This design was run with modified .lib files in place of the original ASAP7 PDK's. Gate delays, capacitances and power were changed (see the excerpt below), so these are not the results of the original ASAP7. The PDK's .lef, .gds and wire RC files are unchanged.

[src/rtl/and_tree_stim_pkg.sv]
// Shared types for the AND-tree stimulus controller.
// FSM state encoding and result codes.
package and_tree_stim_pkg;

    typedef enum logic [1:0] {
        ST_IDLE  = 2'd0,
        ST_DRIVE = 2'd1,
        ST_WAIT  = 2'd2,
        ST_RESP  = 2'd3
    } state_t;

    typedef enum logic [1:0] {
        CODE_OK      = 2'd0,
        CODE_TIMEOUT = 2'd1,
        CODE_GLITCH  = 2'd2,
        CODE_RSVD    = 2'd3
    } resp_code_t;

endpackage

[src/rtl/and_tree_sync.sv]
// Multi-flop synchroniser bringing the asynchronous tree output into clk.
module and_tree_sync #(
    parameter int STAGES = 2
) (
    input  logic clk,
    input  logic rst,
    input  logic d,
    output logic q
);

    logic [STAGES-1:0] s;

    always_ff @(posedge clk or posedge rst) begin
        if (rst) s <= '0;
        else     s <= {s[STAGES-2:0], d};
    end

    assign q = s[STAGES-1];

endmodule

[src/rtl/and_tree_stim_ctrl.sv]
// Sequencer driving vectors into an async AND-tree and timing its settle.
// Define AND_TREE_STIM_CTRL_STATS_EN to add saturating pass/fail/glitch counters.
module and_tree_stim_ctrl
    import and_tree_stim_pkg::*;
#(
    parameter  int N_IN        = 4,
    parameter  int SYNC_STAGES = 2,
    parameter  int STABLE_CYC  = 2,
    parameter  int TIMEOUT     = 16,
    localparam int LAT_W       = $clog2(TIMEOUT + 1)
) (
    input  logic             clk,
    input  logic             rst,
    input  logic             req_valid,
    output logic             req_ready,
    input  logic [N_IN-1:0]  req_vec,
    output logic [N_IN-1:0]  drv_vec,
    input  logic             dut_z,
    output logic             resp_valid,
    input  logic             resp_ready,
    output logic             resp_ok,
    output logic [1:0]       resp_code,
    output logic [LAT_W-1:0] resp_lat
`ifdef AND_TREE_STIM_CTRL_STATS_EN
    ,
    output logic [15:0]      stat_pass,
    output logic [15:0]      stat_fail,
    output logic [15:0]      stat_glitch
`endif
);

    localparam logic [LAT_W-1:0] STAB_MAX = LAT_W'(STABLE_CYC);
    localparam logic [LAT_W-1:0] TO_MAX   = LAT_W'(TIMEOUT);

    state_t           state;
    logic [N_IN-1:0]  vec;
    logic             exp_z;
    logic             seen;
    logic             glitch;
    logic [LAT_W-1:0] lat_cnt;
    logic [LAT_W-1:0] stab_cnt;
    logic [LAT_W-1:0] win_lat;
    logic             z_s;

    and_tree_sync #(.STAGES(SYNC_STAGES)) u_sync (
        .clk (clk),
        .rst (rst),
        .d   (dut_z),
        .q   (z_s)
    );

    logic             match;
    logic             glitch_now;
    logic [LAT_W-1:0] lat_nxt;
    logic [LAT_W-1:0] stab_nxt;

    assign match      = (z_s == exp_z);
    assign glitch_now = glitch | (seen & ~match);
    assign lat_nxt    = lat_cnt + LAT_W'(1);
    assign stab_nxt   = stab_cnt + LAT_W'(1);

    always_ff @(posedge clk or posedge rst) begin
        if (rst) begin
            state      <= ST_IDLE;
            vec        <= '0;
            exp_z      <= 1'b0;
            seen       <= 1'b0;
            glitch     <= 1'b0;
            lat_cnt    <= '0;
            stab_cnt   <= '0;
            win_lat    <= '0;
            req_ready  <= 1'b0;
            drv_vec    <= '0;
            resp_valid <= 1'b0;
            resp_ok    <= 1'b0;
            resp_code  <= CODE_OK;
            resp_lat   <= '0;
        end else begin
            unique case (state)
                ST_IDLE: begin
                    if (req_valid && req_ready) begin
                        vec       <= req_vec;
                        exp_z     <= &req_vec;
                        req_ready <= 1'b0;
                        state     <= ST_DRIVE;
                    end else begin
                        req_ready <= 1'b1;
                    end
                end
                ST_DRIVE: begin
                    drv_vec  <= vec;
                    lat_cnt  <= '0;
                    stab_cnt <= '0;
                    seen     <= 1'b0;
                    glitch   <= 1'b0;
                    state    <= ST_WAIT;
                end
                ST_WAIT: begin
                    lat_cnt <= lat_nxt;
                    if (match) begin
                        seen     <= 1'b1;
                        stab_cnt <= stab_nxt;
                        if (stab_cnt == '0) win_lat <= lat_cnt;
                    end else begin
                        stab_cnt <= '0;
                        if (seen) glitch <= 1'b1;
                    end
                    // A window completing on the last allowed cycle still counts as OK
                    if (match && stab_nxt == STAB_MAX) begin
                        state      <= ST_RESP;
                        resp_valid <= 1'b1;
                        resp_ok    <= 1'b1;
                        resp_code  <= CODE_OK;
                        resp_lat   <= (stab_cnt == '0) ? lat_cnt : win_lat;
                    end else if (lat_nxt == TO_MAX) begin
                        state      <= ST_RESP;
                        resp_valid <= 1'b1;
                        resp_ok    <= 1'b0;
                        resp_code  <= glitch_now ? CODE_GLITCH : CODE_TIMEOUT;
                        resp_lat   <= TO_MAX;
                    end
                end
                ST_RESP: begin
                    if (resp_ready) begin
                        resp_valid <= 1'b0;
                        req_ready  <= 1'b1;
                        state      <= ST_IDLE;
                    end
                end
            endcase
        end
    end

`ifdef AND_TREE_STIM_CTRL_STATS_EN
    logic hs;
    assign hs = resp_valid & resp_ready;

    always_ff @(posedge clk or posedge rst) begin
        if (rst) begin
            stat_pass   <= '0;
            stat_fail   <= '0;
            stat_glitch <= '0;
        end else if (hs) begin
            if (resp_ok && stat_pass != 16'hFFFF)
                stat_pass <= stat_pass + 16'd1;
            if (!resp_ok && stat_fail != 16'hFFFF)
                stat_fail <= stat_fail + 16'd1;
            if (resp_code == CODE_GLITCH && stat_glitch != 16'hFFFF)
                stat_glitch <= stat_glitch + 16'd1;
        end
    end
`endif

endmodule

[config.mk]
export PLATFORM = asap7
export DESIGN_NAME = and_tree_stim_ctrl
export DESIGN_NICKNAME = d
export VERILOG_FILES = /design/src/rtl/and_tree_stim_pkg.sv /design/src/rtl/and_tree_sync.sv /design/src/rtl/and_tree_stim_ctrl.sv
export SDC_FILE = /design/constraint.sdc
export NUM_CORES = 1
export LEC_CHECK = 0
export CAP_MARGIN = 5
export CORE_MARGIN = 1
export CORE_UTILIZATION = 36
export CORNER = TC
export CTS_CLUSTER_SIZE = 10
export DETAILED_ROUTE_END_ITERATION = 10
export DONT_BUFFER_PORTS = 1
export PLACE_DENSITY = 0.63
export SLEW_MARGIN = 10
export SYNTH_ARGS = -nofsm -noshare
export SYNTH_HDL_FRONTEND = slang
export SYNTH_HIERARCHICAL = 1
export SYNTH_MINIMUM_KEEP_SIZE = 0
export SYNTH_SLANG_ARGS = --single-unit
export TC_NLDM_LIB_FILES = /design/modified/asap7sc7p5t_AO_RVT_TT_nldm_211120.lib /design/modified/asap7sc7p5t_INVBUF_RVT_TT_nldm_220122.lib /design/modified/asap7sc7p5t_OA_RVT_TT_nldm_211120.lib /design/modified/asap7sc7p5t_SIMPLE_RVT_TT_nldm_211120.lib /design/modified/asap7sc7p5t_SEQ_RVT_TT_nldm_220123.lib
[constraint.sdc]
# times in ps, capacitances in fF
create_clock -name clk -period 368 [get_ports clk]
set_input_delay 55.2 -clock clk [delete_from_list [all_inputs] [get_ports clk]]
set_output_delay 55.2 -clock clk [all_outputs]
set_load 2 [all_outputs]
[asap7_excerpts/config.mk]
# Excerpt of asap7/config.mk
# The design's config.mk overrides what is set with ?=.
export DONT_USE_CELLS          = *x1p*_ASAP7* *xp*_ASAP7*
export DONT_USE_CELLS          += SDF* ICG*
export MIN_ROUTING_LAYER       ?= M2
export MIN_CLK_ROUTING_LAYER   ?= M4
export MAX_ROUTING_LAYER       ?= M7
[asap7_excerpts/tech.lef]
# Excerpt of asap7/lef/asap7_tech_1x_201209.lef
LAYER M2
  TYPE ROUTING ;
  DIRECTION HORIZONTAL ;
  WIDTH 0.018 ;
  PITCH 0.045 0.036 ;
END M2
LAYER M3
  TYPE ROUTING ;
  DIRECTION VERTICAL ;
  PITCH 0.036 ;
  WIDTH 0.018 ;
END M3
LAYER M4
  TYPE ROUTING ;
  DIRECTION HORIZONTAL ;
  PITCH 0.048 ;
  WIDTH 0.024 ;
END M4
LAYER M5
  TYPE ROUTING ;
  DIRECTION VERTICAL ;
  PITCH 0.048 ;
  WIDTH 0.024 ;
END M5
LAYER M6
  TYPE ROUTING ;
  DIRECTION HORIZONTAL ;
  PITCH 0.064 ;
  WIDTH 0.032 ;
END M6
LAYER M7
  TYPE ROUTING ;
  DIRECTION VERTICAL ;
  PITCH 0.064 ;
  WIDTH 0.032 ;
  TYPE ROUTING ;
  DIRECTION VERTICAL ;
END M7
# Excerpt of asap7/lef/asap7sc7p5t_28_R_1x_220121a.lef
SITE asap7sc7p5t
  CLASS CORE ;
  SIZE 0.054 BY 0.270 ;
END asap7sc7p5t
[asap7_excerpts/setRC.tcl]
# Excerpt of asap7/setRC.tcl
# kohm/um and fF/um, for estimates until the routed wires are extracted.
set_layer_rc -layer M2 -resistance 4.62311E-02 -capacitance 1.84542E-01
set_layer_rc -layer M3 -resistance 3.63251E-02 -capacitance 1.53955E-01
set_layer_rc -layer M4 -resistance 2.03083E-02 -capacitance 1.89434E-01
set_layer_rc -layer M5 -resistance 1.93005E-02 -capacitance 1.71593E-01
set_layer_rc -layer M6 -resistance 1.18619E-02 -capacitance 1.76146E-01
set_layer_rc -layer M7 -resistance 1.25311E-02 -capacitance 1.47030E-01
set_wire_rc -signal -resistance 3.23151E-02 -capacitance 1.73323E-01
set_wire_rc -clock -resistance 5.13971E-02 -capacitance 1.44549E-01
[asap7_excerpts/modified/cells.lib]
/* modified .lib (not the original values) */
/* Excerpt of the modified library that the flow read. It holds, for a selection of cell families,
   the type with the most total area after synthesis of the first run. Some cells of the worst setup
   path after synthesis of the first run are included. Some of that path's arcs have their delay
   table, with only the index points near the path's slews and loads. Where several tables fit an
   arc's edges, the slowest sets its delay; tables that set no delay on this path are left out.
   Further tables are examples, with their first few index points only. All files have the units and
   conditions of the first. Everything else is left out. */
/* /design/modified/asap7sc7p5t_AO_RVT_TT_nldm_211120.lib (modified) */
library (asap7sc7p5t_AO_RVT_TT_nldm_211120) {
  delay_model : table_lookup;
  capacitive_load_unit (1,ff);
  leakage_power_unit : "1pW";
  time_unit : "1ps";
  voltage_unit : "1V";
  nom_voltage : 0.7;
  lu_table_template (delay_template_7x7_x1) {
    variable_1 : input_net_transition;
    variable_2 : total_output_net_capacitance;
  }
  cell (AO21x1_ASAP7_75t_R) {
    area : 0.08748;
    leakage_power () {
      value : 57.0265;
    }
    pin (Y) {
      direction : output;
      function : "(A1 * A2) + (B)";
    }
    pin (A1) {
      direction : input;
      capacitance : 0.628308;
    }
    pin (A2) {
      direction : input;
      capacitance : 0.644123;
    }
    pin (B) {
      direction : input;
      capacitance : 0.644933;
    }
  }
  cell (AO21x2_ASAP7_75t_R) {
    area : 0.10206;
    pin (Y) {
      direction : output;
      function : "(A1 * A2) + (B)";
      timing () {
        related_pin : "B";
        timing_sense : positive_unate;
        timing_type : combinational;
        when : "(!A1 * A2)";
        cell_rise (delay_template_7x7_x1) {
          index_1 ("20, 40");
          index_2 ("1.44, 2.88");
          values ( \
            "23.7966, 27.5548", \
            "29.6379, 33.364" \
          );
        }
      }
    }
    pin (A1) {
      direction : input;
      capacitance : 0.628663;
    }
    pin (A2) {
      direction : input;
      capacitance : 0.646134;
    }
    pin (B) {
      direction : input;
      capacitance : 0.646864;
    }
  }
}
/* /design/modified/asap7sc7p5t_INVBUF_RVT_TT_nldm_220122.lib (modified) */
library (asap7sc7p5t_INVBUF_RVT_TT_nldm_211120) {
  lu_table_template (delay_template_7x7_x1) {
    variable_1 : input_net_transition;
    variable_2 : total_output_net_capacitance;
  }
  power_lut_template (power_template_7x7_x1) {
    variable_1 : input_transition_time;
    variable_2 : total_output_net_capacitance;
  }
  cell (BUFx6f_ASAP7_75t_R) {
    area : 0.1458;
    leakage_power () {
      value : 270.12;
    }
    pin (Y) {
      direction : output;
      function : "A";
      timing () {
        related_pin : "A";
        timing_sense : positive_unate;
        timing_type : combinational;
        cell_rise (delay_template_7x7_x1) {
          index_1 ("20, 40");
          index_2 ("5.76, 11.52, 23.04");
          values ( \
            "35.4115, 42.197, 54.9002", \
            "43.5051, 50.3651, 63.1318" \
          );
        }
      }
    }
    pin (A) {
      direction : input;
      capacitance : 1.17881;
    }
  }
  cell (INVx1_ASAP7_75t_R) {
    area : 0.04374;
    leakage_power () {
      value : 32.7416;
    }
    pin (Y) {
      direction : output;
      function : "!A";
      timing () {
        related_pin : "A";
        timing_sense : negative_unate;
        timing_type : combinational;
        cell_rise (delay_template_7x7_x1) {
          index_1 ("5, 10");
          index_2 ("0.72, 1.44, 2.88");
          values ( \
            "10.7752, 15.3524, 24.2978", \
            "13.571, 18.1208, 27.0081" \
          );
        }
      }
      internal_power () {
        related_pin : "A";
        rise_power (power_template_7x7_x1) {
          index_1 ("5, 10");
          index_2 ("0.72, 1.44");
          values ( \
            "0.134949, 0.13848", \
            "0.129023, 0.132354" \
          );
        }
      }
    }
    pin (A) {
      direction : input;
      capacitance : 0.669522;
    }
  }
}
/* /design/modified/asap7sc7p5t_OA_RVT_TT_nldm_211120.lib (modified) */
library (asap7sc7p5t_OA_RVT_TT_nldm_211120) {
  lu_table_template (delay_template_7x7_x1) {
    variable_1 : input_net_transition;
    variable_2 : total_output_net_capacitance;
  }
  power_lut_template (power_template_7x7_x1) {
    variable_1 : input_transition_time;
    variable_2 : total_output_net_capacitance;
  }
  cell (OA21x2_ASAP7_75t_R) {
    area : 0.10206;
    leakage_power () {
      value : 158.262;
    }
    pin (Y) {
      direction : output;
      function : "(A1 * B) + (A2 * B)";
      timing () {
        related_pin : "A1";
        timing_sense : positive_unate;
        timing_type : combinational;
        cell_rise (delay_template_7x7_x1) {
          index_1 ("5, 10, 20");
          index_2 ("1.44, 2.88");
          values ( \
            "18.9314, 22.2414", \
            "20.2964, 23.6042", \
            "23.2675, 26.5251" \
          );
        }
      }
      internal_power () {
        related_pin : "B";
        when : "(!A1 * A2)";
        rise_power (power_template_7x7_x1) {
          index_1 ("5, 10");
          index_2 ("1.44, 2.88, 5.76");
          values ( \
            "0.161334, 0.16913, 0.177041", \
            "0.157895, 0.165456, 0.173568" \
          );
        }
      }
    }
    pin (A1) {
      direction : input;
      capacitance : 0.538043;
    }
    pin (A2) {
      direction : input;
      capacitance : 0.567344;
    }
    pin (B) {
      direction : input;
      capacitance : 0.555474;
    }
  }
}
/* /design/modified/asap7sc7p5t_SIMPLE_RVT_TT_nldm_211120.lib (modified) */
library (asap7sc7p5t_SIMPLE_RVT_TT_nldm_211120) {
  lu_table_template (delay_template_7x7_x1) {
    variable_1 : input_net_transition;
    variable_2 : total_output_net_capacitance;
  }
  cell (AND3x2_ASAP7_75t_R) {
    area : 0.10206;
    pin (Y) {
      direction : output;
      function : "(A * B * C)";
      timing () {
        related_pin : "C";
        timing_sense : positive_unate;
        timing_type : combinational;
        cell_rise (delay_template_7x7_x1) {
          index_1 ("10, 20, 40, 80");
          index_2 ("1.44, 2.88");
          values ( \
            "40.6682, 46.5064", \
            "43.0949, 48.9214", \
            "47.4832, 53.3761", \
            "54.4164, 60.4499" \
          );
        }
      }
    }
    pin (A) {
      direction : input;
      capacitance : 0.69674;
    }
    pin (B) {
      direction : input;
      capacitance : 0.64995;
    }
    pin (C) {
      direction : input;
      capacitance : 0.689255;
    }
  }
  cell (AND5x1_ASAP7_75t_R) {
    area : 0.11664;
    leakage_power () {
      value : 53.4684;
    }
    pin (Y) {
      direction : output;
      function : "(A * B * C * D * E)";
    }
    pin (A) {
      direction : input;
      capacitance : 0.608236;
    }
    pin (B) {
      direction : input;
      capacitance : 0.551841;
    }
    pin (C) {
      direction : input;
      capacitance : 0.550746;
    }
    pin (D) {
      direction : input;
      capacitance : 0.552444;
    }
    pin (E) {
      direction : input;
      capacitance : 0.595928;
    }
  }
  cell (NAND2x1_ASAP7_75t_R) {
    area : 0.08748;
    leakage_power () {
      value : 50.1795;
    }
    pin (Y) {
      direction : output;
      function : "(!A) + (!B)";
      timing () {
        related_pin : "A";
        timing_sense : negative_unate;
        timing_type : combinational;
        cell_rise (delay_template_7x7_x1) {
          index_1 ("5, 10, 20");
          index_2 ("0.72, 1.44");
          values ( \
            "12.9714, 16.6766", \
            "15.1156, 18.9425", \
            "19.6884, 23.4431" \
          );
        }
      }
    }
    pin (A) {
      direction : input;
      capacitance : 1.29714;
    }
    pin (B) {
      direction : input;
      capacitance : 1.29733;
    }
  }
  cell (NOR2x1_ASAP7_75t_R) {
    area : 0.08748;
    leakage_power () {
      value : 47.5964;
    }
    pin (Y) {
      direction : output;
      function : "(!A * !B)";
      timing () {
        related_pin : "A";
        timing_sense : negative_unate;
        timing_type : combinational;
        cell_rise (delay_template_7x7_x1) {
          index_1 ("5, 10, 20");
          index_2 ("0.72, 1.44");
          values ( \
            "15.0987, 19.6631", \
            "17.5449, 22.1452", \
            "21.4286, 26.5476" \
          );
        }
      }
    }
    pin (A) {
      direction : input;
      capacitance : 1.38188;
    }
    pin (B) {
      direction : input;
      capacitance : 1.40371;
    }
  }
  cell (OR3x1_ASAP7_75t_R) {
    area : 0.08748;
    leakage_power () {
      value : 46.4297;
    }
    pin (Y) {
      direction : output;
      function : "(A) + (B) + (C)";
      timing () {
        related_pin : "A";
        timing_sense : positive_unate;
        timing_type : combinational;
        cell_rise (delay_template_7x7_x1) {
          index_1 ("5, 10");
          index_2 ("0.72, 1.44");
          values ( \
            "13.9699, 17.1832", \
            "15.7294, 18.9366" \
          );
        }
      }
    }
    pin (A) {
      direction : input;
      capacitance : 0.810367;
    }
    pin (B) {
      direction : input;
      capacitance : 0.757695;
    }
    pin (C) {
      direction : input;
      capacitance : 0.758087;
    }
  }
  cell (TIEHIx1_ASAP7_75t_R) {
    area : 0.04374;
    leakage_power () {
      value : 0.666393;
    }
    pin (H) {
      direction : output;
      function : "1";
    }
  }
  cell (XNOR2x2_ASAP7_75t_R) {
    area : 0.16038;
    leakage_power () {
      value : 219.979;
    }
    pin (Y) {
      direction : output;
      function : "(A * B) + (!A * !B)";
    }
    pin (A) {
      direction : input;
      capacitance : 1.44926;
    }
    pin (B) {
      direction : input;
      capacitance : 1.40112;
    }
  }
  cell (XOR2x2_ASAP7_75t_R) {
    area : 0.16038;
    pin (Y) {
      direction : output;
      function : "(A * !B) + (!A * B)";
      timing () {
        related_pin : "A";
        timing_sense : negative_unate;
        timing_type : combinational;
        when : "B";
        cell_rise (delay_template_7x7_x1) {
          index_1 ("40, 80");
          index_2 ("2.88, 5.76");
          values ( \
            "70.8976, 80.9309", \
            "82.3882, 92.4034" \
          );
        }
      }
    }
    pin (A) {
      direction : input;
      capacitance : 1.37205;
    }
    pin (B) {
      direction : input;
      capacitance : 1.44833;
    }
  }
}
/* /design/modified/asap7sc7p5t_SEQ_RVT_TT_nldm_220123.lib (modified) */
library (asap7sc7p5t_SEQ_RVT_TT_nldm_220123) {
  lu_table_template (delay_template_7x7) {
    variable_1 : input_net_transition;
    variable_2 : total_output_net_capacitance;
  }
  power_lut_template (passive_power_template_7x1) {
    variable_1 : input_transition_time;
  }
  cell (DFFASRHQNx1_ASAP7_75t_R) {
    area : 0.37908;
    leakage_power () {
      value : 150.049;
    }
    pin (QN) {
      direction : output;
      function : "IQN";
      timing () {
        related_pin : "CLK";
        timing_sense : non_unate;
        timing_type : rising_edge;
        cell_fall (delay_template_7x7) {
          index_1 ("5, 10");
          index_2 ("2.88, 5.76, 11.52");
          values ( \
            "97.4633, 116.936, 148.277", \
            "99.9708, 119.443, 150.791" \
          );
        }
      }
    }
    pin (CLK) {
      direction : input;
      capacitance : 0.638801;
      internal_power () {
        when : "(!D * !RESETN * !SETN * !QN)";
        rise_power (passive_power_template_7x1) {
          index_1 ("5, 10, 20");
          values ( \
            "0.331097, 0.327494, 0.321443" \
          );
        }
      }
    }
    pin (D) {
      direction : input;
      capacitance : 0.775117;
    }
    pin (RESETN) {
      direction : input;
      capacitance : 1.02091;
    }
    pin (SETN) {
      direction : input;
      capacitance : 1.48964;
    }
    ff (IQN,IQNN) {
      clear : "!SETN";
      clocked_on : "CLK";
      next_state : "!D";
      preset : "!RESETN";
    }
  }
}
(results with the modified .lib)
## Word-level counts from Yosys, hierarchy flattened

Index checks and enable logic that the tools add are counted.

- Register bits: 40
- Input bits: 9
- Output and inout port bits: 14
- Logic and storage cells: 77

- $add $sub $neg: 2
- Equal/unequal tests: 12
- Multiplexer cells: 28
- Bitwise gates (word level): 3
- Reductions and logical operators: 17

Operators with widths:

| operator | number |
|---|---|
| two-way mux 5 bit | 4 |
| case mux 5 bit (2 select lines) | 2 |
| two-way mux 2 bit | 7 |
| adder 5 x 1 -> 5 bit (second input constant) | 2 |
| two-way mux 1 bit | 10 |
| inequality test 2 bit (second input constant) | 5 |
| AND reduction 2 bit | 5 |
| AND reduction 3 bit | 3 |
| case mux 1 bit (2 select lines) | 4 |
| case mux 2 bit (4 select lines) | 1 |
| nonzero test 2 bit | 4 |
| == test 5 x 2 -> 1 bit (second input constant) | 1 |
| == test 5 bit (second input constant) | 1 |
| zero test 5 bit | 1 |
| == test 2 bit (second input constant) | 2 |
| AND reduction 4 bit | 1 |
| inequality test 3 bit (second input constant) | 1 |
| == test 2 x 1 -> 1 bit (second input constant) | 1 |
| logical AND 1 bit | 2 |
| zero test 2 bit | 1 |
| AND 1 bit | 1 |
| == test 1 bit | 1 |
| NOT 1 bit | 1 |
| bitwise OR 1 bit | 1 |

## Longest topological paths before layout

Gate-level depths: netlist of the first run.

- Depth after elaboration: 7
- Mapped depth: 7
- Mapped depth without buffers: 5

## By module

Netlist of the first run, hierarchy kept.

By module, submodules not included:

| module | times used | cells an instance | area an instance (um^2) | sequential area each (um^2) |
|---|---|---|---|---|
| and_tree_stim_ctrl | 1 | 183 | 27.512 | 14.405 |
| and_tree_sync | 1 | 6 | 0.977 | 0.758 |

## Worst setup path after synthesis of the first run

OpenSTA, ideal clock, no wires.

- Kind: register to register
- Start point: register exp_z
- End point: register resp_lat[1]
- Library setup time: 29.6 ps
- Data arrival time: 354.9 ps
- Required time: 338.4 ps
- Slack: -16.6 ps
- Cell stages (with the launch flop): 6
- Path buffers: 1
- Clock period less this slack: 384.6 ps
- Cells stage by stage: DFFASRHQNx1 XOR2x2 AND3x2 BUFx6f AND5x1 AO21x2

- Word-level cells in the longest chain between the ends: 4
- Elaborated cells on any way between the ends: 5
- Those cells by class: 1 x eq/ne; 1 x mux; 3 x reduce/logical

Ends and longest elaborated chain:

| what | RTL line | text |
|---|---|---|
| start: declaration | and_tree_stim_ctrl.sv:37 | `logic exp_z;` |
| start signal: assignment | and_tree_stim_ctrl.sv:83 | `exp_z <= &req_vec;` |
| == test 1 bit * | and_tree_stim_ctrl.sv:57 | `assign match = (z_s == exp_z);` |
| logical AND 1 bit * | and_tree_stim_ctrl.sv:109 | `if (match && stab_nxt == STAB_MAX) begin` |
| nonzero test 2 bit (no line) | n/a |  |
| AND reduction 2 bit (no line) | n/a |  |
| end signal: assignment | and_tree_stim_ctrl.sv:114 | `resp_lat <= (stab_cnt == '0) ? lat_cnt : win_lat;` |
| end: declaration | and_tree_stim_ctrl.sv:23 | `output logic [LAT_W-1:0] resp_lat` |

Mark *: on every way between the ends. The rest lies on a longest branch, timed or not.
A chain may end at the register's enable or synchronous reset.

## Worst setup path after layout of the first run

Ends and elaborated chain as after synthesis.

## Use of the excerpt's cells after synthesis of the first run

Cells by type:

| cell type | number | area (um^2) |
|---|---|---|
| DFFASRHQNx1 | 40 | 15.163 |
| OA21x2 | 16 | 1.633 |
| INVx1 | 30 | 1.312 |
| NAND2x1 | 13 | 1.137 |
| AO21x1 | 11 | 0.962 |
| OR3x1 | 9 | 0.787 |
| AND5x1 | 5 | 0.583 |
| BUFx6f | 4 | 0.583 |
| XNOR2x2 | 2 | 0.321 |
| AO21x2 | 3 | 0.306 |
| NOR2x1 | 2 | 0.175 |
| XOR2x2 | 1 | 0.160 |
| AND3x2 | 1 | 0.102 |
| TIEHIx1 | 2 | 0.087 |
| types not in the excerpt (18) | 50 | 5.176 |
| total | 189 | 28.489 |

## Slew, load and delay along the worst setup path after synthesis of the first run

OpenSTA, ideal clock, no wires.

- Kind: register to register
- Launch clock arrival: 0.0 ps

Arcs:

| cell type | arc | edges | slew at the input (ps) | fanout | output load (fF) | cell delay (ps) | output arrival (ps) |
|---|---|---|---|---|---|---|---|
| DFFASRHQNx1 | CLK to QN | rise to fall | 0.0 | 3 | 4.89 | 108.5 | 108.5 |
| XOR2x2 | A to Y | fall to rise | 73.8 | 4 | 2.92 | 80.7 | 189.3 |
| AND3x2 | C to Y | rise to rise | 31.0 | 2 | 1.77 | 46.9 | 236.1 |
| BUFx6f | A to Y | rise to rise | 23.4 | 10 | 5.90 | 36.9 | 273.1 |
| AND5x1 | E to Y | rise to rise | 21.2 | 1 | 0.64 | 58.6 | 331.6 |
| AO21x2 | B to Y | rise to rise | 24.3 | 1 | 0.78 | 23.3 | 354.9 |

- Data arrival time: 354.9 ps
- Required time: 338.4 ps
- Slack: -16.6 ps

(results with the modified .lib)
==> results by group, run 1 <==
Status
  – Outcome: complete, no violations

Setup path
  – CP delay by family, top: flip-flops
  – Req. time, crit path: 442 ps
  – R2R Setup Slk: 0.5 ps
  – Crit path DAT: 442 ps
  – R2r endpoint: resp_lat[1]
  – Crit path largest cell delay: 134 ps
  – Worst-case reg-to-reg path depth: 4
  – Worst setup path category: reg2reg
  – Crit-path cells: XOR2x2, AND3x4, AND5x1, AO21x2
  – CP endpoint kind: register
  – CP Max Fanout: 9
  – Slowest CP cell: DFFASRHQNx1
  – Critical path startpoint category: register
  – Buf/Inv on CP: 0
  – FF-to-FF Start: exp_z

CTS
  – Clock latency on the worst-skew pair: 96 ps
  – Worst-case clock buffer depth: 2
  – # H-tree levels: 2
  – Clk sinks: 40
  – Clock-pin slew on the worst setup and hold paths: 75 ps
  – TritonCTS clock tree: built
  – Setup Fix Bufs, Post-CTS: 0
  – Root buffer cell: BUFx2
  – CTS buffer count: 5

Final layout
  – Layout overhead on the synthesized area: 23.9%
  – Post-layout nets: 277
  – Inserted Diodes: 0
  – Share of cells above drive strength 1: 0.327

Die
  – Core area: 76.5 sq um
  – Die width: 10.9 microns
  – Initial core utilization: 0.372
  – Row count: 32
  – Die area: 119 sq um
  – Die Y: 10.9 microns
  – # IOs: 23

Timing
  – WHS: 16.5 ps
  – Setup slack after layout: 0.549 ps
  – Final hold vios: 0
  – Crit share post-route: 0.999
  – Slew of the pin with the lowest slew margin: 197 ps
  – Pins over their slew limit: 0
  – Endpoints failing setup: 0
  – Fmax: 2.72 GHz
  – Max-slew headroom: 0.386
  – Tmin final: 367 ps
  – Final Skew: 11.1 ps
  – RSZ-0062 raised after global routing: true

Logic synthesis
  – Post-Syn Area: 28.5 sq um
  – Share of flip-flops with an asynchronous set or reset: 1.00
  – Commonest cells post-synth: DFFASRHQNx1 (40), INVx1 (30), OA21x2 (16)
  – Yosys cell types: 32
  – Most common cell in the netlist: DFFASRHQNx1
  – Most used DFF post-synth: DFFASRHQNx1
  – Register area share after synthesis: 0.532
  – Synth top area share: 0.532
  – YS warnings: 33
  – Cells after synthesis: 189
  – Synthesis-stage register bit count: 40
  – Top cells by area, synth: DFFASRHQNx1 (53%), OA21x2 (5.7%), INVx1 (4.6%), NAND2x1 (4.0%), AO21x1 (3.4%)
  – Yosys top cell by area: DFFASRHQNx1
  – Avg Inst Size Synth: 0.151 sq um

Global routing
  – First-pass GRT wire length: 856 microns
  – Gr ovfl total: 0
  – Vias in the first global route: 1871
  – GRT Overall Usage: 0.0545
  – Largest net degree at the start of global routing: 22

Power and ir drop
  – Max IR drop VDD: 0.00445 V
  – Power density cells: 19700 nW/um^2
  – Total chip power: 0.000695 W
  – Leakage: 14.3 nW

Job
  – MaxCap Viol Count: 0

Detailed routing
  – Vias: 1910
  – WL/cell: 1.51 microns
  – Wl on M2: 205 microns
  – Drt initial violations: 44
  – Drt first pass iters: 2
  – Wire length on M3: 246 microns
  – M4 Wirelength: 39 microns
  – Drt total wl: 504 microns
  – Routed Antenna Nets: 0
  – # DRC: 0
  – Vias/cell: 5.74

Placed design
  – Post-DP HPWL: 365 microns
  – Setup WS pre-CTS: -0.790 ps
  – I/O Buffers: 0
  – GPL Wtd Cong: 0.550

Min path
  – Min-delay worst type: in2async
-- report_power, final --
part           internal [W]  leakage [nW]  total [W]  switching [W]
Clock             0.0000330         0.526  0.0000853      0.0000523
Sequential         0.000238          3.63   0.000278      0.0000398
Combinational      0.000159          10.1   0.000331       0.000173
-- how the worst max path moves through the flow --
stage | start | endpoint | cells after the start
floorplan | exp_z | resp_lat[1] | 5
global placement | exp_z | resp_lat[0] | 4
detailed placement | exp_z | resp_lat[0] | 4
CTS | exp_z | resp_lat[0] | 4
global route | exp_z | resp_lat[3] | 4
finish | exp_z | resp_lat[1] | 4
-- per-stage QoR --
stage,utilization,setup TNS (ps),std cells,cell area [sq um]
3_3_place_gp,0.425,0,299,32.6
3_5_place_dp,0.425,-0.790,299,32.6
2_1_floorplan,-,-49.7,227,30.2
6_report,0.461,0,333,35.3
4_1_cts,0.461,-2.27,333,35.3
5_1_grt,0.461,-27.8,333,35.3
-- placed cells by master, fill, tap and decap left out, drive strengths merged, types with 2 or more instances in the layout --
master	netlist	routed
AO21	14	14
OR5	4	4
AND5	5	5
BUF	9	50
XNOR2	3	3
AOI21	3	3
AO32	7	7
NAND2	13	13
AND2	3	3
DFFASRHQN	40	40
AND3	7	7
OAI21	7	7
OR3	9	9
OR4	4	4
NOR2	2	2
INV	35	36
TIEHI	2	40
OA21	16	16
-- worst reg2reg max path, stage delays in order, from the launching register on --
cell         delay, ps
DFFASRHQNx1        134
XOR2x2              78
AND3x4              50
AND5x1              60
AO21x2              24
-- kinds of logic (layout without fill, tap and decap cells) --
family                 after synthesis  count (layout)  share of synthesized area
buffers and inverters               44              86                     0.0931
flip-flops                          40              40                      0.532
AO/OA/AOI/OAI                       50              50                      0.186
AND/OR/NAND/NOR                     49              49                      0.163
XOR/XNOR                             4               4                     0.0230
other                                2              40                    0.00307
-- metal layers --
layer,up-vias,GRT usage,share of wire
M2,1048,0.126,0.41
M7,-,0,0
M4,13,0.0177,0.077
M5,0,0.0174,0.024
M1,757,-,-
M6,0,0,0
M3,92,0.106,0.49
-- final cells by class --
class,instances,area (sq um)
multi-input combinational,103,10.7
clock inverter,1,0.117
tap,64,1.87
clock buffer,7,0.598
tie,40,1.75
fill,395,41.2
inverter,35,1.65
timing repair buffer,43,3.44
sequential,40,15.2
-- registers in the layout (all words and copies together) (netlist names) --
register    count
lat_cnt         5
resp_lat        5
stab_cnt        5
win_lat         5
drv_vec         4
vec             4
resp_code       2
state           2
u_sync/s        2
exp_z           1
glitch          1
req_ready       1
resp_ok         1
resp_valid      1
seen            1
-- timing repair --
item / in CTS / in global routing
cloned: 0 / 0
gates resized for setup: 2 / 1
hold endpoints to repair: 32 / 0
setup endpoints to repair: 10 / 8
hold buffers: 26 / 0
pin swaps: 2 / 1
No activity file was read; power rests on OpenSTA's default activity.
==> run 2: changes to the inputs <==
--- a/config.mk
+++ b/config.mk
@@ -9,7 +9,7 @@
 export CORE_MARGIN = 1
 export CORE_UTILIZATION = 36
 export CORNER = TC
-export CTS_CLUSTER_SIZE = 10
+export CTS_CLUSTER_SIZE = 30
 export DETAILED_ROUTE_END_ITERATION = 10
 export DONT_BUFFER_PORTS = 1
 export PLACE_DENSITY = 0.63
==> constraint.sdc (replaced) <==
# times in ps, capacitances in fF
create_clock -name clk -period 325 [get_ports clk]
set_input_delay 48.75 -clock clk [delete_from_list [all_inputs] [get_ports clk]]
set_output_delay 48.75 -clock clk [all_outputs]
set_load 2 [all_outputs]
(results with the modified .lib)
==> run 2 against run 1 <==
Effect of this change: the flow now finishes with violations (negative setup slack); maximum frequency rose by 0.40%; cell count is 6.0% higher; total power grew 23%; die area did not move; critical path type unchanged; critical endpoint is now resp_lat[0].
==> results by group, run 2 (synthesis results as in run 1) <==
Timing
  – Tmin final: 366 ps
  – Final hold vios: 0
  – Crit share post-route: 1.13
  – Setup slack after layout: -41.0 ps
  – Max-slew headroom: 0.540
  – Fmax: 2.73 GHz
  – Final Skew: 10.3 ps
  – RSZ-0062 raised after global routing: true
  – Pins over their slew limit: 0
  – Slew of the pin with the lowest slew margin: 147 ps
  – Endpoints failing setup: 30
  – Setup_tns: -741 ps

Power and ir drop
  – Internal: 0.000533 W
  – Sw power: 0.000323 W
  – Leakage: 17.4 nW
  – Combinational power share: 0.522
  – Clock power share: 0.106
  – Reg power frac: 0.372
  – Max IR drop VDD: 0.00522 V
  – Power density cells: 22500 nW/um^2
  – Total chip power: 0.000855 W
  – Switching part of the total: 0.377

Die
  – Die area: 119 sq um
  – Die width: 10.9 microns
  – Core area: 76.5 sq um
  – Initial core utilization: 0.372
  – # IOs: 23
  – Die Y: 10.9 microns
  – Row count: 32

Status
  – Outcome: finished with violations
  – Failing checks: negative setup slack

Detailed routing
  – Vias/cell: 5.87
  – Drt first pass iters: 2
  – Vias: 2072
  – Drt total wl: 542 microns
  – Drt initial violations: 63
  – WL/cell: 1.54 microns
  – Routed Antenna Nets: 0
  – # DRC: 0

Global routing
  – Largest net degree at the start of global routing: 39
  – Gr ovfl total: 0
  – GRT Overall Usage: 0.0574
  – First-pass GRT wire length: 886 microns
  – Vias in the first global route: 1923

Placed design
  – Cell Count Post-Placement: 305
  – DP Area: 33.2 sq um
  – I/O Buffers: 0
  – Post-DP HPWL: 366 microns
  – GPL Wtd Cong: 0.545
  – Setup WS pre-CTS: -44.0 ps

CTS
  – TritonCTS clock tree: built
  – CTS buffer count: 5
  – Clk sinks: 40
  – # H-tree levels: 2
  – Root buffer cell: BUFx2
  – Clock latency on the worst-skew pair: 96 ps
  – Clock-pin slew on the worst setup and hold paths: 76 ps
  – Worst-case clock buffer depth: 2

Final layout
  – Inserted Diodes: 0
  – Layout Cells excl Fill: 353
  – Layout Cell Area excl Fill: 38.0 sq um
  – Share of cells above drive strength 1: 0.401
  – Layout overhead on the synthesized area: 33.3%
  – Post-layout nets: 297
  – Most frequent cells in the layout: DFFASRHQNx1 (40), TIEHIx1 (40), BUFx2 (30)

Job
  – MaxCap Viol Count: 0

Setup path
  – CP endpoint kind: register
  – CP Max Fanout: 5
  – Slowest CP cell: DFFASRHQNx1
  – Crit path DAT: 439 ps
  – Critical path startpoint category: register
  – Crit-path cells: XOR2x2, AND3x4, AND5x1, AO21x1
  – Req. time, crit path: 398 ps
  – Crit path largest cell delay: 134 ps
  – Worst setup path category: reg2reg

Min path
  – Min-delay worst type: in2async
## run 2: cell count changes in the layout (fill, tap and decap cells not counted), sizes merged
| cell | change |
|---|---|
| AND3 | +1 |
| INV | +1 |
| BUF | +18 |
## run 2: final timing paths
check                       startpoint     endpoint  slack (ps)  cells after the start
max in group asynchronous          rst   lat_cnt[1]         247                      4
min in group clk            req_vec[0]       vec[0]          15                      4
hold reg to reg            u_sync/s[0]  u_sync/s[1]          74                      1
hold / removal                     rst    req_ready          12                      4
setup reg to reg                 exp_z  resp_lat[0]         -41                      4
setup / recovery                 exp_z  resp_lat[0]         -41                      4
## run 2: cell type report
class	instances	area (sq um)
Inverter	35	1.71
Clock buffer	6	0.481
Multi-Input combinational cell	104	11.1
Timing Repair Buffer	62	5.76
Tap cell	64	1.87
Fill cell	381	38.5
Tie cell	40	1.75
Clock inverter	2	0.160
Sequential cell	40	15.2
## run 2: power groups by stage
| stage | Clock [W] | Sequential, W | Combinational (W) |
|---|---|---|---|
| 2_1_floorplan | 0 | 0.000315 | 0.000323 |
| 3_3_place_gp | 0 | 0.000323 | 0.000367 |
| 3_5_place_dp | 0 | 0.000323 | 0.000369 |
| 4_1_cts | 0.0000921 | 0.000317 | 0.000421 |
| 5_1_grt | 0.0000956 | 0.000323 | 0.000466 |
| 6_report | 0.0000905 | 0.000318 | 0.000447 |
## run 2: through the flow
step                hold slack (ps)  utilization
finish                         11.7        0.496
CTS                            10.2        0.485
global placement               23.6        0.434
floorplan                      23.1            -
global route                   7.80        0.496
detailed placement             23.7        0.434
## run 2: metal layers
| layer | wire length (microns) | vias up | part of all wire | GRT usage |
|---|---|---|---|---|
| M7 | 0 | - | 0 | 0 |
| M6 | 0 | 0 | 0 | 0 |
| M5 | 15 | 0 | 0.028 | 0.0181 |
| M4 | 40 | 17 | 0.074 | 0.0221 |
| M3 | 273 | 102 | 0.50 | 0.115 |
| M2 | 211 | 1155 | 0.39 | 0.125 |
| M1 | - | 798 | - | - |
## run 2: repair_timing
item | 4_1_cts | 5_1_grt
endpoints found under the hold margin | 50 | 1
gates resized for setup | 14 | 8
hold buffers | 25 | 1
cloned | 1 | 0
pin swaps | 9 | 6
setup endpoints to repair | 32 | 35
setup buffers | 8 | 6
## run 2: worst max-delay path, delay by kind of cell (launching register included)
family / cells / cell delay, ps
AO/OA/AOI/OAI: 1 / 22
flip-flops: 1 / 134
AND/OR/NAND/NOR: 2 / 103
XOR/XNOR: 1 / 82
==> run 3: changes to the inputs <==
--- a/config.mk
+++ b/config.mk
@@ -5,8 +5,8 @@
 export SDC_FILE = /design/constraint.sdc
 export NUM_CORES = 1
 export LEC_CHECK = 0
+export ABC_AREA = 1
 export CAP_MARGIN = 5
-export CORE_MARGIN = 1
 export CORE_UTILIZATION = 36
 export CORNER = TC
 export CTS_CLUSTER_SIZE = 30
(results with the modified .lib)
==> run 3 against run 2 <==
Effect of this change: the run still ends with negative setup slack unresolved; first-iteration DRC count shrank 75%; clock skew grew 2.5 ps; synthesized area up 10%; design area is 11% higher; total power rose by 10%; maximum frequency rose by 0.52%; sequential cell count unchanged; global-route usage increased by 0.37 points; sequential share of layout area is 3.9 points lower; hold slack improved by 1.9 ps; critical endpoint is now lat_cnt[2]; largest cell class unchanged; largest power group unchanged; highest routed layer unchanged.
==> results by group, run 3 <==
Logic synthesis
  – Cells after synthesis: 215
  – Avg Inst Size Synth: 0.146 sq um
  – Register area share after synthesis: 0.482
  – Post-Syn Area: 31.5 sq um
  – YS warnings: 33
  – Share of flip-flops with an asynchronous set or reset: 1.00
  – Yosys cell types: 29
  – Synthesis-stage register bit count: 40
  – Top cells by area, synth: DFFASRHQNx1 (48%), OAI21x1 (11%), AO21x1 (6.4%), NAND2x1 (4.4%), INVx1 (4.0%)
  – Yosys top cell by area: DFFASRHQNx1
  – Most common cell in the netlist: DFFASRHQNx1
  – Most used DFF post-synth: DFFASRHQNx1
  – Commonest cells post-synth: DFFASRHQNx1 (40), OAI21x1 (30), INVx1 (29)
  – Synth top area share: 0.482

Power and ir drop
  – Sw power: 0.000397 W
  – Reg power frac: 0.336
  – Switching part of the total: 0.422
  – Power density cells: 22400 nW/um^2
  – Combinational power share: 0.567
  – Clock power share: 0.097
  – Internal: 0.000544 W
  – Max IR drop VDD: 0.00565 V
  – Leakage: 19.8 nW

CTS
  – TritonCTS clock tree: built
  – Root buffer cell: BUFx2
  – CTS buffer count: 5
  – Clock-pin slew on the worst setup and hold paths: 85 ps
  – Worst-case clock buffer depth: 2
  – Clock latency on the worst-skew pair: 102 ps
  – Clk sinks: 40
  – # H-tree levels: 2

Timing
  – Endpoints failing setup: 36
  – Slew of the pin with the lowest slew margin: 108 ps
  – Max-slew headroom: 0.664
  – Setup_tns: -943 ps
  – Final Skew: 12.9 ps
  – WHS: 13.6 ps
  – Fmax: 2.75 GHz
  – Tmin final: 364 ps
  – Pins over their slew limit: 0
  – Setup slack after layout: -39.1 ps
  – Crit share post-route: 1.12
  – Final hold vios: 0
  – RSZ-0062 raised after global routing: true

Global routing
  – Gr ovfl total: 0
  – GRT Overall Usage: 0.0611
  – First-pass GRT wire length: 986 microns
  – Largest net degree at the start of global routing: 28
  – Vias in the first global route: 2135

Detailed routing
  – Vias/cell: 5.76
  – WL/cell: 1.52 microns
  – M4 Wirelength: 48 microns
  – Wl on M2: 246 microns
  – Drt initial violations: 16
  – Routed Antenna Nets: 0
  – Drt first pass iters: 3
  – Vias: 2298
  – Drt total wl: 608 microns
  – # DRC: 0
  – Wire length on M3: 302 microns

Placed design
  – Post-DP HPWL: 437 microns
  – I/O Buffers: 0
  – DP Area: 37.4 sq um
  – GPL Wtd Cong: 0.544

Setup path
  – Req. time, crit path: 412 ps
  – Worst-case reg-to-reg path depth: 5
  – CP endpoint kind: register
  – Slowest CP cell: DFFASRHQNx1
  – Crit path largest cell delay: 147 ps
  – Critical path startpoint category: register
  – R2r endpoint: lat_cnt[2]
  – CP Max Fanout: 6
  – Crit path DAT: 451 ps
  – Worst setup path category: reg2reg
  – FF-to-FF Start: state[1]
  – R2R Setup Slk: -39 ps
  – Crit-path cells: BUFx6f, NAND2x2, BUFx3, AO32x1, AND2x2

Die
  – Initial core utilization: 0.369
  – Core area: 85.3 sq um
  – # IOs: 23
  – Row count: 34
  – Die Y: 11.3 microns
  – Die width: 11.3 microns
  – Die area: 129 sq um

Status
  – Outcome: finished with violations
  – Failing checks: negative setup slack

Final layout
  – Share of cells above drive strength 1: 0.363
  – Fin util: 0.494
  – Most frequent cells in the layout: DFFASRHQNx1 (40), TIEHIx1 (40), BUFx3 (38)
  – Layout overhead on the synthesized area: 33.7%
  – Layout fillers: 448
  – Post-layout nets: 339
  – Layout Cell Area excl Fill: 42.1 sq um
  – Inserted Diodes: 0

Job
  – MaxCap Viol Count: 0

Min path
  – Min-delay worst type: in2async
-- run 3: cell count changes in the layout (fill, tap and decap cells not counted), moves of 3 or more --
| cell | before | now |
|---|---|---|
| OAI21x1 | 7 | 30 |
| OA21x2 | 16 | 1 |
| AO21x1 | 10 | 23 |
| BUFx3 | 25 | 38 |
| NOR2x1 | 1 | 11 |
| AND5x1 | 5 | 0 |
| AND3x1 | 6 | 2 |
| NAND2x2 | 2 | 6 |
| OR5x1 | 4 | 0 |
| NAND2x1 | 11 | 14 |
-- run 3: metal layers --
layer | global-route usage | part of all wire | vias up
M7 | 0 | 0 | -
M6 | 0 | 0 | 0
M5 | 0.0170 | 0.018 | 0
M4 | 0.0225 | 0.079 | 17
M3 | 0.125 | 0.50 | 85
M2 | 0.134 | 0.40 | 1313
M1 | - | - | 883
-- run 3: power groups by stage --
| stage | registers (W) | clock network [W] | logic, W |
|---|---|---|---|
| 6_report | 0.000317 | 0.0000909 | 0.000534 |
| 4_1_cts | 0.000319 | 0.0000917 | 0.000494 |
| 2_1_floorplan | 0.000319 | 0 | 0.000391 |
| 3_5_place_dp | 0.000324 | 0 | 0.000458 |
| 3_3_place_gp | 0.000324 | 0 | 0.000455 |
| 5_1_grt | 0.000320 | 0.0000964 | 0.000557 |
-- run 3: area by class of cell --
class | instances | area [sq um] | area share
Timing Repair Buffer | 77 | 7.12 | 0.169
Tie cell | 40 | 1.75 | 0.0416
Inverter | 41 | 2.25 | 0.0534
Multi-Input combinational cell | 125 | 13.2 | 0.314
Tap cell | 68 | 1.98 | 0.0471
Sequential cell | 40 | 15.2 | 0.360
Clock buffer | 5 | 0.365 | 0.00866
Clock inverter | 3 | 0.262 | 0.00624
-- run 3: critical path: cells and delay by family (launching register included) --
family | cells | cell delay, ps
flip-flops | 1 | 147
buffers and inverters | 2 | 108
AND/OR/NAND/NOR | 2 | 64
AO/OA/AOI/OAI | 1 | 29
-- run 3: metrics by stage --
step	cells	total power, W	setup WS (ps)
after CTS	389	0.000904	-39.0
after global routing	399	0.000974	-46.1
after floorplan	253	0.000710	-13.4
final	399	0.000941	-39.1
after global placement	351	0.000779	-24.3
after detailed placement	351	0.000783	-27.4
-- run 3: cells by family after synthesis --
family | count (synthesis) | synth area share
flops | 40 | 0.482
buf+inv | 49 | 0.108
simple gates | 54 | 0.165
xor+xnor | 1 | 0.00510
compound gates | 69 | 0.238
other cells | 2 | 0.00278
-- run 3: timing repair --
item	4_1_cts	5_1_grt
hold buffers	26	0
hold endpoints to repair	23	0
gates cloned	0	2
pin swaps	20	16
gates resized for setup	11	7
setup buffers	4	9
endpoints found under the setup margin	37	38
-- run 3: worst max-delay path by stage --
stage / start / end / slack, ps / cells past startpoint
finish: state[1] / lat_cnt[2] / -39 / 5
detailed placement: u_sync/s[1] / resp_code[1] / -27 / 7
global route: state[0] / drv_vec[2] / -46 / 6
global placement: u_sync/s[1] / resp_code[0] / -24 / 7
CTS: state[0] / vec[1] / -39 / 5
floorplan: stab_cnt[0] / resp_lat[1] / -13 / 6
